### config.mk
export PLATFORM = asap7
export DESIGN_NAME = multi_cycle_controller
export DESIGN_NICKNAME = d
export VERILOG_FILES = /design/src/rtl/cap_ctrl_pkg.sv /design/src/rtl/mem_wait_timer.sv /design/src/rtl/multi_cycle_controller.sv
export SDC_FILE = /design/constraint.sdc
export NUM_CORES = 1
export LEC_CHECK = 0
export ABC_AREA = 1
export BUFFER_PORTS_ARGS = -buffer_cell BUFx4_ASAP7_75t_R
export CAP_MARGIN = 10
export CORE_MARGIN = 0.5
export CORE_UTILIZATION = 57
export CORNER = BC
export CTS_BUF_LIST = BUFx8_ASAP7_75t_R
export DETAILED_ROUTE_END_ITERATION = 7
export GPL_TIMING_DRIVEN = 0
export HOLD_SLACK_MARGIN = 8.0
export PLACE_DENSITY_LB_ADDON = 0.12
export SYNTH_ARGS = -nofsm -noshare
export SYNTH_HDL_FRONTEND = slang
export SYNTH_SLANG_ARGS = --single-unit
export TNS_END_PERCENT = 100
### constraint.sdc
# times in ps, capacitances in fF
create_clock -name clk -period 230 [get_ports clk]
set_input_delay 23 -clock clk [delete_from_list [all_inputs] [get_ports clk]]
set_output_delay 23 -clock clk [all_outputs]
set_load 5 [all_outputs]
### src/rtl/cap_ctrl_pkg.sv
// cap_ctrl_pkg: shared definitions for the CAP2019 multi-cycle controller.
// Holds the FSM state encoding, opcode constants, ALU function codes, the
// PC_Src / Wb_Sel selector codes and the opcode-to-class decode helpers.
package cap_ctrl_pkg;

  // State encoding is visible on the State debug port, so values are fixed.
  typedef enum logic [2:0] {
    ST_FETCH  = 3'd0,
    ST_DECODE = 3'd1,
    ST_EXEC   = 3'd2,
    ST_MEM    = 3'd3,
    ST_WB     = 3'd4,
    ST_HALTED = 3'd5
  } state_e;

  typedef enum logic [2:0] {
    CLS_ALU,
    CLS_JAL,
    CLS_IMM,
    CLS_LOAD,
    CLS_BRANCH,
    CLS_STORE,
    CLS_HALT
  } op_class_e;

  // Opcodes (4-bit map)
  localparam logic [3:0] OP_ADD    = 4'b0000;
  localparam logic [3:0] OP_JAL    = 4'b0001;
  localparam logic [3:0] OP_R2     = 4'b0010;
  localparam logic [3:0] OP_R3     = 4'b0011;
  localparam logic [3:0] OP_R4     = 4'b0100;
  localparam logic [3:0] OP_R5     = 4'b0101;
  localparam logic [3:0] OP_R6     = 4'b0110;
  localparam logic [3:0] OP_IMM7   = 4'b0111;
  localparam logic [3:0] OP_LOAD   = 4'b1000;
  localparam logic [3:0] OP_BRANCH = 4'b1001;
  localparam logic [3:0] OP_STORE  = 4'b1010;
  localparam logic [3:0] OP_RB     = 4'b1011;
  localparam logic [3:0] OP_RC     = 4'b1100;
  localparam logic [3:0] OP_RD     = 4'b1101;
  localparam logic [3:0] OP_IMME   = 4'b1110;
  localparam logic [3:0] OP_HALT   = 4'b1111;

  // ALU function codes
  localparam logic [2:0] ALU_F0  = 3'd0;
  localparam logic [2:0] ALU_ADD = 3'd1;
  localparam logic [2:0] ALU_F2  = 3'd2;
  localparam logic [2:0] ALU_F3  = 3'd3;
  localparam logic [2:0] ALU_F4  = 3'd4;
  localparam logic [2:0] ALU_F5  = 3'd5;
  localparam logic [2:0] ALU_SUB = 3'd6;
  localparam logic [2:0] ALU_F7  = 3'd7;

  // PC source and write-back source selectors
  localparam logic [1:0] PC_SRC_PLUS1  = 2'd0;
  localparam logic [1:0] PC_SRC_BRANCH = 2'd1;
  localparam logic [1:0] PC_SRC_JUMP   = 2'd2;
  localparam logic [1:0] WB_SEL_ALU    = 2'd0;
  localparam logic [1:0] WB_SEL_MEM    = 2'd1;
  localparam logic [1:0] WB_SEL_LINK   = 2'd2;

  function automatic op_class_e decode_class(input logic [3:0] op);
    case (op)
      OP_JAL:           return CLS_JAL;
      OP_IMM7, OP_IMME: return CLS_IMM;
      OP_LOAD:          return CLS_LOAD;
      OP_BRANCH:        return CLS_BRANCH;
      OP_STORE:         return CLS_STORE;
      OP_HALT:          return CLS_HALT;
      default:          return CLS_ALU;
    endcase
  endfunction

  // Branches compare by subtraction; anything without its own code adds.
  function automatic logic [2:0] alu_op_of(input logic [3:0] op);
    case (op)
      OP_R2:     return ALU_F2;
      OP_R4:     return ALU_SUB;
      OP_R5:     return ALU_F3;
      OP_R6:     return ALU_F5;
      OP_RB:     return ALU_F0;
      OP_RC:     return ALU_F4;
      OP_RD:     return ALU_F7;
      OP_BRANCH: return ALU_SUB;
      default:   return ALU_ADD;
    endcase
  endfunction

endpackage

### src/rtl/mem_wait_timer.sv
// mem_wait_timer: counts consecutive memory wait cycles and flags a timeout.
// Ports:
//   clk, rst_n  clock, asynchronous active-low reset
//   clear       zero the counter (new request phase begins next cycle)
//   busy        a memory request is outstanding this cycle
//   ready       memory completes the request this cycle
//   expired     this cycle would be wait number TIMEOUT_CYCLES+1, i.e. the
//               budget of TIMEOUT_CYCLES wait cycles is already spent
module mem_wait_timer #(
  parameter int TIMEOUT_CYCLES = 15
) (
  input  logic clk,
  input  logic rst_n,
  input  logic clear,
  input  logic busy,
  input  logic ready,
  output logic expired
);

  localparam int W = $clog2(TIMEOUT_CYCLES + 1);

  logic [W-1:0] cnt_q, cnt_d;

  assign expired = busy && !ready && (cnt_q == W'(TIMEOUT_CYCLES));

  // NOTE: every variable assigned in always_comb gets a default first, so no latch is inferred.
  always_comb begin
    cnt_d = cnt_q;
    if (clear) begin
      cnt_d = '0;
    end else if (busy && !ready && !expired) begin
      cnt_d = cnt_q + W'(1);
    end
  end

  // NOTE: sequential state uses non-blocking assignments so all flops update together.
  always_ff @(posedge clk or negedge rst_n) begin
    if (!rst_n) begin
      cnt_q <= '0;
    end else begin
      cnt_q <= cnt_d;
    end
  end

endmodule

### src/rtl/multi_cycle_controller.sv
// multi_cycle_controller: sequencing FSM for the multi-cycle CAP2019 datapath.
// One phase per state (FETCH, DECODE, EXEC, MEM, WB), variable-latency memory
// handshake, sticky halt on HALT or memory timeout.
// Ports:
//   clk, rst_n            clock, asynchronous active-low reset
//   Op_Code, Zero         IR opcode field, ALU zero flag
//   Mem_Ready             memory completes the request held this cycle
//   Mem_Req/We/Addr_Sel   memory port control
//   IR_Write, PC_Write, PC_Src, Reg_Write, Wb_Sel, ALU_Src_B, ALU_Op
//                         datapath enables and selects
//   Halted, Mem_Fault     sticky status
//   State, Retired        debug state and retired-instruction count
module multi_cycle_controller
  import cap_ctrl_pkg::*;
#(
  parameter int OPCODE_W       = 4,
  parameter int TIMEOUT_CYCLES = 15,
  parameter int CNT_W          = 16
) (
  input  logic                clk,
  input  logic                rst_n,
  input  logic [OPCODE_W-1:0] Op_Code,
  input  logic                Zero,
  input  logic                Mem_Ready,
  output logic                Mem_Req,
  output logic                Mem_We,
  output logic                Mem_Addr_Sel,
  output logic                IR_Write,
  output logic                PC_Write,
  output logic [1:0]          PC_Src,
  output logic                Reg_Write,
  output logic [1:0]          Wb_Sel,
  output logic                ALU_Src_B,
  output logic [2:0]          ALU_Op,
  output logic                Halted,
  output logic                Mem_Fault,
  output logic [2:0]          State,
  output logic [CNT_W-1:0]    Retired
);

  state_e           state_q, state_d;
  logic [CNT_W-1:0] retired_q, retired_d;
  logic             mem_fault_q, mem_fault_d;
  logic             retire;
  logic             timer_clear;
  logic             expired;
  op_class_e        cls;

  assign cls = decode_class(Op_Code[3:0]);

  // Next state, retirement and fault detection
  always_comb begin
    state_d     = state_q;
    mem_fault_d = mem_fault_q;
    retire      = 1'b0;
    case (state_q)
      ST_FETCH: begin
        if (Mem_Ready) begin
          state_d = ST_DECODE;
        end else if (expired) begin
          state_d     = ST_HALTED;
          mem_fault_d = 1'b1;
        end
      end
      ST_DECODE: begin
        if (cls == CLS_HALT) begin
          state_d = ST_HALTED;
          retire  = 1'b1;
        end else if (cls == CLS_JAL) begin
          state_d = ST_WB;
        end else begin
          state_d = ST_EXEC;
        end
      end
      ST_EXEC: begin
        if (cls == CLS_BRANCH) begin
          state_d = ST_FETCH;
          retire  = 1'b1;
        end else if (cls == CLS_LOAD || cls == CLS_STORE) begin
          state_d = ST_MEM;
        end else begin
          state_d = ST_WB;
        end
      end
      ST_MEM: begin
        if (Mem_Ready) begin
          if (cls == CLS_STORE) begin
            state_d = ST_FETCH;
            retire  = 1'b1;
          end else begin
            state_d = ST_WB;
          end
        end else if (expired) begin
          state_d     = ST_HALTED;
          mem_fault_d = 1'b1;
        end
      end
      ST_WB: begin
        state_d = ST_FETCH;
        retire  = 1'b1;
      end
      ST_HALTED: state_d = ST_HALTED;
      default:   state_d = ST_FETCH;
    endcase
    retired_d = retired_q + (retire ? CNT_W'(1) : CNT_W'(0));
  end

  // The wait count restarts whenever a new request phase is entered.
  assign timer_clear = (state_d != state_q) &&
                       (state_d == ST_FETCH || state_d == ST_MEM);

  mem_wait_timer #(
    .TIMEOUT_CYCLES(TIMEOUT_CYCLES)
  ) u_timer (
    .clk    (clk),
    .rst_n  (rst_n),
    .clear  (timer_clear),
    .busy   (Mem_Req),
    .ready  (Mem_Ready),
    .expired(expired)
  );

  // Control decode from the registered state. FETCH completion is
  // qualified by Mem_Ready so IR/PC load in the same cycle the data arrives.
  always_comb begin
    Mem_Req      = 1'b0;
    Mem_We       = 1'b0;
    Mem_Addr_Sel = 1'b0;
    IR_Write     = 1'b0;
    PC_Write     = 1'b0;
    PC_Src       = PC_SRC_PLUS1;
    Reg_Write    = 1'b0;
    Wb_Sel       = WB_SEL_ALU;
    ALU_Src_B    = 1'b0;
    ALU_Op       = 3'd0;
    Halted       = 1'b0;
    // NOTE: outputs are forced low while rst_n is held so the memory sees the request dropped at once, not just at the next edge.
    if (rst_n) begin
      case (state_q)
        ST_FETCH: begin
          Mem_Req = 1'b1;
          if (Mem_Ready) begin
            IR_Write = 1'b1;
            PC_Write = 1'b1;
          end
        end
        ST_EXEC: begin
          ALU_Op    = alu_op_of(Op_Code[3:0]);
          ALU_Src_B = (cls == CLS_IMM) || (cls == CLS_LOAD) || (cls == CLS_STORE);
          if (cls == CLS_BRANCH) begin
            PC_Write = Zero;
            PC_Src   = PC_SRC_BRANCH;
          end
        end
        ST_MEM: begin
          Mem_Req      = 1'b1;
          Mem_Addr_Sel = 1'b1;
          Mem_We       = (cls == CLS_STORE);
        end
        ST_WB: begin
          Reg_Write = 1'b1;
          if (cls == CLS_LOAD) begin
            Wb_Sel = WB_SEL_MEM;
          end else if (cls == CLS_JAL) begin
            Wb_Sel   = WB_SEL_LINK;
            PC_Write = 1'b1;
            PC_Src   = PC_SRC_JUMP;
          end
        end
        ST_HALTED: Halted = 1'b1;
        default: ;
      endcase
    end
  end

  always_ff @(posedge clk or negedge rst_n) begin
    if (!rst_n) begin
      state_q     <= ST_FETCH;
      retired_q   <= '0;
      mem_fault_q <= 1'b0;
    end else begin
      state_q     <= state_d;
      retired_q   <= retired_d;
      mem_fault_q <= mem_fault_d;
    end
  end

  assign State     = state_q;
  assign Retired   = retired_q;
  assign Mem_Fault = mem_fault_q;

endmodule
==> flow_metrics.env, run 1 <==
export IMPL_status="completed"
export IMPL_syn_area_per_cell_um2=0.1316
export IMPL_vias_per_cell=5.623
export IMPL_cellPowerDensity_nw_per_um2=25890
export IMPL_io_pins=43
export IMPL_grt_max_degree=30
export IMPL_path_buf_inv=3
export IMPL_drtPass1Iterations=2
export IMPL_path_clk_slew_ps=13
export IMPL_worst_setup_path_end_kind="flop"
export IMPL_hold_viol=0
export IMPL_areaGrowthSynthToFinish_pct=28.00
export IMPL_htree_levels=1
export IMPL_drt_iter0_markers=14
export IMPL_worstPathCellList="BUFx6f > INVx8 > NOR2x2 > NAND2x2 > NOR2x1 > NOR2x1 > AOI21x1 > NAND3x2 > BUFx6f > NOR2x2 > NAND2x1 > XOR2x1"
export IMPL_maxCapViolations=0
export IMPL_io_buffers=39
export IMPL_grt_pass1_vias=1906
export IMPL_synthArstFlopShare_pct=100.0
export IMPL_post_dp_hpwl_um=360.2
export IMPL_leakage_nw=21.41
export IMPL_whs_ps=7.952
export IMPL_dieArea_um2=63.12
export IMPL_cp_required_ps=252
export IMPL_slowest_delay_ps=43
export IMPL_period_needed_ps=223.7
export IMPL_die_w_um=7.945
export IMPL_cts_root_buf="BUFx8"
export IMPL_period_share_pct=97.27
export IMPL_layout_common_cells="BUFx4, INVx1, DFFASRHQNx1, TIEHIx1, NOR2x1"
export IMPL_slew_violations=0
export IMPL_layout_commonest_cell="BUFx4"
export IMPL_routedWlPerCell_um=1.328
export IMPL_slowest_stage="DFFASRHQNx1"
export IMPL_core_um2=46.29
export IMPL_synth_ff_type="DFFASRHQNx1"
export IMPL_cts_resized=0
export IMPL_synth_seq_cells=24
export IMPL_ys_top_cells_by_area="DFFASRHQNx1, NOR2x1, INVx1"
export IMPL_arrival_ps=246
export IMPL_yosysTopAreaCell="DFFASRHQNx1"
export IMPL_peakVddDrop_mv=5.703
export IMPL_wl_um=441
export IMPL_row_count=25
export IMPL_clock_skew_ps=1.652
export IMPL_max_freq_mhz=4470
export IMPL_layout_drive_gt1_share_pct=37.94
export IMPL_clk_path_buf_depth=2
export IMPL_vias=1867
export IMPL_setup_viol=0
export IMPL_numCtsBuffers=3
export IMPL_drc=0
export IMPL_syn_cell_area_um2=27.50
export IMPL_cp_start_kind="flop"
export IMPL_cts_tree="built"
export IMPL_fin_nets=291
export IMPL_synthCells=209
export IMPL_max_slew_margin_pct=83.73
export IMPL_crit_type="reg2reg"
export IMPL_grt_overflow_total=0
export IMPL_gp_congestion=0.5271
export IMPL_drtAntennaViolNets=0
export IMPL_yosysWarnings=1
export IMPL_initial_core_util_pct=59.40
export IMPL_critPathTopFamily="simple AND/OR/NAND/NOR gates"
export IMPL_seq_area_frac_synth_pct=33.09
export IMPL_hp_class="in2async"
export IMPL_die_y_um=7.945
export IMPL_antennaDiodeCount=0
export IMPL_clk_latency_ps=34
export IMPL_worst_pin_slew_ps=52.06
export IMPL_yosysTopAreaCellShare_pct=33.09
export IMPL_grt_pass1_wl_um=758
export IMPL_ys_types=36
export IMPL_power_total_mw=0.9114
export IMPL_grt_usage_pct=9.661
export IMPL_critPathMaxFanout=5
export IMPL_numClockSinks=24
==> what timing repair did <==
item,4_1_cts,5_1_grt
hold buffers,1,0
endpoints found under the setup margin,0,4
endpoints found under the hold margin,24,0
setup buffers,0,6
==> layer usage <==
layer | share of wire (%) | global-route usage, % | wire (um) | up-vias
M1 | - | - | - | 760
M2 | 35 | 20.52 | 153 | 1010
M3 | 56 | 21.44 | 247 | 75
M4 | 6.1 | 1.796 | 27 | 22
M5 | 2.7 | 2.820 | 12 | 0
M6 | 0 | 0 | 0 | 0
M7 | 0 | 0 | 0 | -
==> cell type report <==
class,count,area [um^2]
Clock buffer,3,0.5249
Multi-Input combinational cell,130,15.05
Clock inverter,1,0.07290
Fill cell,255,11.10
Inverter,47,2.362
Timing Repair Buffer,46,4.636
Sequential cell,24,9.098
Tie cell,24,1.050
Tap cell,50,1.458
Buffer,7,0.9477
==> cell usage after synthesis (all sizes together), types with 2 or more instances <==
master and instances:
INV 47, NOR2 27, DFFASRHQN 24, NAND2 21, AND3 12, AND2 11, XOR2 10, AOI21 8
NAND3 8, OAI21 8, BUF 7, AO21 5, NOR3 5, OA21 3, OR4 3, AND4 2
OA211 2
==> stage by stage <==
stage               TNS, ps  util (%)  instance area, um^2  cells  worst slack [ps]
global placement          0     73.32                33.94    321             4.671
floorplan                 0         -                28.50    232             12.95
CTS                       0     74.77                34.61    326             1.297
detailed placement        0     73.32                33.94    321             3.776
finish                    0     76.03                35.20    332             6.277
global route        -0.8749     76.03                35.20    332           -0.8749
==> power breakdown <==
| group | switching, mW | internal, mW | total, mW | leakage [nW] |
|---|---|---|---|---|
| Sequential | 0.0393 | 0.192 | 0.232 | 2.74 |
| Clock | 0.0513 | 0.0616 | 0.113 | 0.506 |
| Combinational | 0.327 | 0.239 | 0.567 | 18.2 |
| Total | 0.418 | 0.493 | 0.911 | 21.4 |
==> kinds of logic (layout without fill, tap and decap cells) <==
logic type             Yosys count  after routing  share of synthesized area [%]
AO/OA/AOI/OAI                   29             29                          12.14
XOR/XNOR                        11             11                          6.469
buffers and inverters           54            104                          12.04
flip-flops                      24             24                          33.09
other                            1             24                         0.1591
AND/OR/NAND/NOR                 90             90                          36.11
==> state kept, by name (all words and copies together), names as in the netlist <==
signal and count:
Retired 16, u_timer.cnt_q 4, State 3, Mem_Fault 1
==> worst paths after layout <==
path	start	end	slack [ps]	cells past startpoint
setup reg to reg	State[1]	Retired[7]	6	12
min in group clk	Op_Code[3]	State[1]	31	5
max in group asynchronous	rst_n	Mem_Fault	208	2
setup / recovery	State[1]	Retired[7]	6	12
hold / removal	rst_n	Retired[14]	8	2
hold reg to reg	Mem_Fault	Mem_Fault	38	1
Power figures use the tool's default switching activity.
==> run 2, diff against run 1 <==
Settings changed: CORE_ASPECT_RATIO set to 0.6, CORE_MARGIN 0.5 to 1.2, CTS_BUF_LIST BUFx8_ASAP7_75t_R to BUFx4_ASAP7_75t_R.
==> run 2 against run 1 <==
  * Non-clock buffer count rose by 7
  * Clock skew rose by 0.61 ps
  * Largest cell class unchanged
  * Via count rose by 6.9%
  * Combinational power rose by 5.1%
  * Register-to-register slack got worse by 5 ps
  * Fmax fell by 2.4%
==> flow_metrics.env, run 2 (synthesis gave the netlist of run 1 again) <==
export IMPL_die_w_um=11.37
export IMPL_row_count=19
export IMPL_status="completed"
export IMPL_cellPowerDensity_nw_per_um2=25580
export IMPL_power_total_mw=0.9091
export IMPL_worst_setup_path_end_kind="flop"
export IMPL_grt_overflow_total=0
export IMPL_tns_ps=0
export IMPL_layout_drive_gt1_share_pct=40.83
export IMPL_grt_pass1_wl_um=809
export IMPL_cts_tree="built"
export IMPL_cp_common_cell="NOR2x2"
export IMPL_drt_iter0_markers=23
export IMPL_numCtsBuffers=3
export IMPL_placed_area_um2=33.59
export IMPL_peakVddDrop_mv=10.45
export IMPL_cp_required_ps=259
export IMPL_cts_root_buf="BUFx4"
export IMPL_areaGrowthSynthToFinish_pct=29.27
export IMPL_drtAntennaViolNets=0
export IMPL_n_fill_cell=239
export IMPL_io_pins=43
export IMPL_clock_skew_ps=2.261
export IMPL_multi_input_area_um2=15.37
export IMPL_vias_per_cell=6.104
export IMPL_routedWlPerCell_um=1.612
export IMPL_period_share_pct=99.61
export IMPL_fin_nets=298
export IMPL_largest_register_ff_count=16
export IMPL_leakage_nw=22.14
export IMPL_grt_max_degree=25
export IMPL_wl_um=527
export IMPL_crit_type="reg2reg"
export IMPL_whs_ps=22.52
export IMPL_maxCapViolations=0
export IMPL_hp_class="in2async"
export IMPL_path_clk_slew_ps=19
export IMPL_layout_commonest_cell="BUFx4"
export IMPL_antennaDiodeCount=0
export IMPL_hold_viol=0
export IMPL_post_dp_hpwl_um=415.2
export IMPL_grt_pass1_vias=1728
export IMPL_slew_violations=0
export IMPL_drc=0
export IMPL_setup_viol=0
export IMPL_die_y_um=7.780
export IMPL_vias=1996
export IMPL_slowest_delay_ps=44
export IMPL_grt_usage_pct=7.165
export IMPL_worst_pin_slew_ps=80.39
export IMPL_slowest_stage="DFFASRHQNx1"
export IMPL_io_buffers=39
export IMPL_seqCellArea_um2=9.098
export IMPL_core_um2=45.71
export IMPL_drtPass1Iterations=4
export IMPL_max_freq_mhz=4365
export IMPL_critPathMaxFanout=5
export IMPL_layout_common_cells="BUFx4, INVx1, DFFASRHQNx1, TIEHIx1, NOR2x1"
export IMPL_arrival_ps=258
export IMPL_initial_core_util_pct=60.16
export IMPL_max_slew_margin_pct=74.88
export IMPL_worstPathCellList="BUFx6f > INVx8 > NOR2x2 > NAND2x2 > NOR2x2 > INVx2 > NAND2x1 > OAI21x1 > NOR3x1 > NAND3x1 > XOR2x2"
export IMPL_period_needed_ps=229.1
export IMPL_clk_path_buf_depth=2
export IMPL_rsz0062_at_grt="true"
export IMPL_dieArea_um2=88.43
export IMPL_cp_start_kind="flop"
export IMPL_numClockSinks=24
export IMPL_clk_latency_ps=40
export IMPL_gp_congestion=0.5865
export IMPL_design_area_um2=35.55
export IMPL_htree_levels=1
[run 2: area by class of cell]
| type | instances | share of cell area [%] |
|---|---|---|
| Multi-Input combinational cell | 130 | 43.23 |
| Sequential cell | 24 | 25.59 |
| Clock inverter | 1 | 0.1641 |
| Inverter | 47 | 6.686 |
| Tie cell | 24 | 2.953 |
| Tap cell | 38 | 3.117 |
| Buffer | 7 | 2.666 |
| Clock buffer | 3 | 0.8614 |
| Timing Repair Buffer | 53 | 14.73 |
[run 2: critical path: cells and delay by family (launching register included)]
| family | cells | cell delay, ps |
|---|---|---|
| flops | 1 | 44 |
| compound gates | 1 | 14 |
| buf+inv | 3 | 35 |
| xor+xnor | 1 | 32 |
| simple gates | 6 | 89 |
[run 2: routing by layer]
metal | GRT usage, % | routed length, um
M2 | 18.85 | 215
M3 | 11.51 | 225
M4 | 2.693 | 57
M5 | 2.405 | 29
M6 | 0 | 0
M7 | 0 | 0
[run 2: power breakdown]
group | internal [mW] | switching, mW
registers | 0.192 | 0.0397
clock network | 0.0330 | 0.0489
logic | 0.252 | 0.344
total | 0.477 | 0.433
[run 2: worst paths after layout]
path	slack, ps	cells after the start	end	start
setup / recovery	0.9	11	Retired[11]	State[1]
hold / removal	23	3	Retired[14]	rst_n
setup reg to reg	0.9	11	Retired[11]	State[1]
hold reg to reg	39	1	Mem_Fault	Mem_Fault
max in group asynchronous	186	3	u_timer.cnt_q[1]	rst_n
min in group clk	25	5	State[1]	Op_Code[3]
[run 2: per-stage QoR]
stage               utilization, %  cells  setup slack [ps]
floorplan                        -    232             12.95
global placement             73.49    309             2.266
finish                       77.77    327            0.8879
CTS                          74.99    317            0.8570
detailed placement           73.49    309             1.321
global route                 77.77    327            -4.561
[run 2: what timing repair did]
| action | 4_1_cts | 5_1_grt |
|---|---|---|
| endpoints found under the hold margin | 24 | 0 |
| pin swaps | 2 | 7 |
| hold buffers | 2 | 0 |
| endpoints found under the setup margin | 1 | 9 |
| gates resized for setup | 0 | 4 |
| setup buffers | 2 | 10 |
==> run 3, diff against run 2 <==
Settings changed: BUFFER_PORTS_ARGS -buffer_cell BUFx4_ASAP7_75t_R to unset, CORE_ASPECT_RATIO 0.6 to unset, CORE_UTILIZATION 57 to 65, DONT_BUFFER_PORTS set to 1.
==> run 3 against run 2 <==
  * Core utilization grew 2.5 points
  * Sequential power is essentially flat
  * Sequential cell count is the same
  * Cell area shrank 9.9%
  * Critical path type unchanged
  * First-iteration DRC count grew 17%
  * Combinational power shrank 14%
  * Global-route usage grew 0.74 points
==> flow_metrics.env, run 3 (synthesis gave the netlist of run 1 again) <==
export IMPL_cellPowerDensity_nw_per_um2=25810
export IMPL_wl_um=505
export IMPL_critPathTopFamily="compound AO/OA/AOI/OAI gates"
export IMPL_switchingPower_mw=0.4200
export IMPL_fin_nets=259
export IMPL_die_y_um=8.904
export IMPL_gp_congestion=0.5194
export IMPL_layout_common_cells="INVx1, DFFASRHQNx1, TIEHIx1"
export IMPL_max_slew_margin_pct=73.49
export IMPL_clkPwrFrac_pct=9.8
export IMPL_grt_usage_pct=7.907
export IMPL_slew_violations=0
export IMPL_htree_levels=1
export IMPL_drtPass1Iterations=4
export IMPL_cp_required_ps=259
export IMPL_p_int_mw=0.4069
export IMPL_numClockSinks=24
export IMPL_r2r_slack_ps=5
export IMPL_largest_register_ff_count=16
export IMPL_cp_start_kind="flop"
export IMPL_place_ws_ps=-0.1146
export IMPL_period_share_pct=97.75
export IMPL_power_total_mw=0.8269
export IMPL_peakVddDrop_mv=8.904
export IMPL_worst_pin_slew_ps=84.83
export IMPL_period_needed_ps=224.8
export IMPL_slowest_delay_ps=45
export IMPL_cts_tree="built"
export IMPL_dieArea_um2=79.28
export IMPL_cp_common_cell="OAI21x1"
export IMPL_worst_setup_path_end_kind="flop"
export IMPL_routedWlPerCell_um=1.706
export IMPL_cp_endpoint="u_timer.cnt_q[0]"
export IMPL_rsz0062_at_grt="true"
export IMPL_grt_overflow_total=0
export IMPL_row_count=23
export IMPL_io_pins=43
export IMPL_max_freq_mhz=4448
export IMPL_drtAntennaViolNets=0
export IMPL_slowest_stage="DFFASRHQNx1"
export IMPL_crit_cells=10
export IMPL_vias=1843
export IMPL_worstPathCellList="BUFx6f > INVx6 > AND3x4 > OA21x2 > NAND2x2 > NOR2x2 > NOR2x1 > OAI21x1 > OAI21x1 > AOI21x1"
export IMPL_whs_ps=10.74
export IMPL_io_buffers=0
export IMPL_drt_iter0_markers=27
export IMPL_clk_latency_ps=40
export IMPL_maxCapViolations=0
export IMPL_arrival_ps=254
export IMPL_drc=0
export IMPL_clk_path_buf_depth=2
export IMPL_clock_skew_ps=2.252
export IMPL_core_um2=39.91
export IMPL_cts_root_buf="BUFx4"
export IMPL_grt_pass1_vias=1809
export IMPL_layout_drive_gt1_share_pct=33.20
export IMPL_hold_viol=0
export IMPL_r2r_start="State[0]"
export IMPL_numCtsBuffers=3
export IMPL_areaGrowthSynthToFinish_pct=16.49
export IMPL_hp_class="in2reg"
export IMPL_antennaDiodeCount=0
export IMPL_layout_commonest_cell="INVx1"
export IMPL_initial_core_util_pct=68.91
export IMPL_leakage_nw=18.10
export IMPL_timing_rr_end="u_timer.cnt_q[0]"
export IMPL_setup_viol=0
export IMPL_power_switching_share_pct=50.79
export IMPL_final_setup_worst_slack_ps=5.166
export IMPL_die_w_um=8.904
export IMPL_grt_pass1_wl_um=818
export IMPL_power_frac_comb_pct=62.1
export IMPL_post_dp_hpwl_um=407.7
export IMPL_path_buf_inv=2
export IMPL_critPathMaxFanout=6
export IMPL_vias_per_cell=6.226
export IMPL_grt_max_degree=25
export IMPL_critPathLaunch="State[0]"
export IMPL_path_clk_slew_ps=19
export IMPL_crit_type="reg2reg"
export IMPL_p_seq_share_pct=28.1
export IMPL_reg2reg_depth=10
export IMPL_status="completed"
-- run 3: metrics by stage --
stage | TNS [ps] | std cells | area [um^2] | utilization, %
detailed placement | -0.1146 | 278 | 29.85 | 74.79
global route | -6.474 | 296 | 32.03 | 80.27
finish | 0 | 296 | 32.03 | 80.27
floorplan | 0 | 232 | 28.50 | -
CTS | -0.2194 | 290 | 31.11 | 77.97
global placement | 0 | 278 | 29.85 | 74.79
-- run 3: power by group through the flow --
| stage | Combinational (mW) | Sequential, mW | Clock, mW |
|---|---|---|---|
| 3_3_place_gp | 0.463 | 0.234 | 0 |
| 5_1_grt | 0.531 | 0.235 | 0.0869 |
| 6_report | 0.514 | 0.232 | 0.0810 |
| 4_1_cts | 0.496 | 0.232 | 0.0823 |
| 2_1_floorplan | 0.440 | 0.231 | 0 |
| 3_5_place_dp | 0.472 | 0.236 | 0 |
-- run 3: worst min-delay path by stage --
stage	start	to	slack [ps]	depth (start not counted)
floorplan	rst_n	Mem_Fault	6	0
global placement	rst_n	State[0]	7	0
detailed placement	rst_n	State[0]	7	0
CTS	Mem_Ready	State[0]	9	3
global route	Mem_Ready	State[0]	9	3
finish	Mem_Ready	State[0]	11	3
-- run 3: repair_timing --
| action | 4_1_cts | 5_1_grt |
|---|---|---|
| endpoints found under the hold margin | 25 | 1 |
| pin swaps | 3 | 10 |
| hold buffers | 4 | 1 |
| setup buffers | 4 | 5 |
| gates resized for setup | 3 | 8 |
| endpoints found under the setup margin | 3 | 10 |
-- run 3: final cells by class --
cell class              instances  area, um^2
multi-input cells             130       15.63
flip-flops and latches         24       9.098
fillers                       187       7.873
inverters                      47       2.391
well taps                      46       1.341
repair buffers                 14       1.210
tie cells                      24       1.050
plain buffers                   7      0.9477
clock buffers                   3      0.3062
clock inverters                 1     0.05832
-- run 3: worst reg2reg max path, delay by kind of cell (launching register included) --
family | cells | stage delay, ps
buffers and inverters | 2 | 32
and+or+nand+nor | 4 | 61
AOI/OAI and AO/OA | 4 | 76
DFF | 1 | 45
-- run 3: metal layers --
metal	vias to the layer above	routed length [um]	global-route usage, %
M1	694	-	-
M6	0	0	0
M4	24	60	3.233
M7	-	0	0
M2	1021	154	15.14
M3	104	270	17.97
M5	0	18	1.847
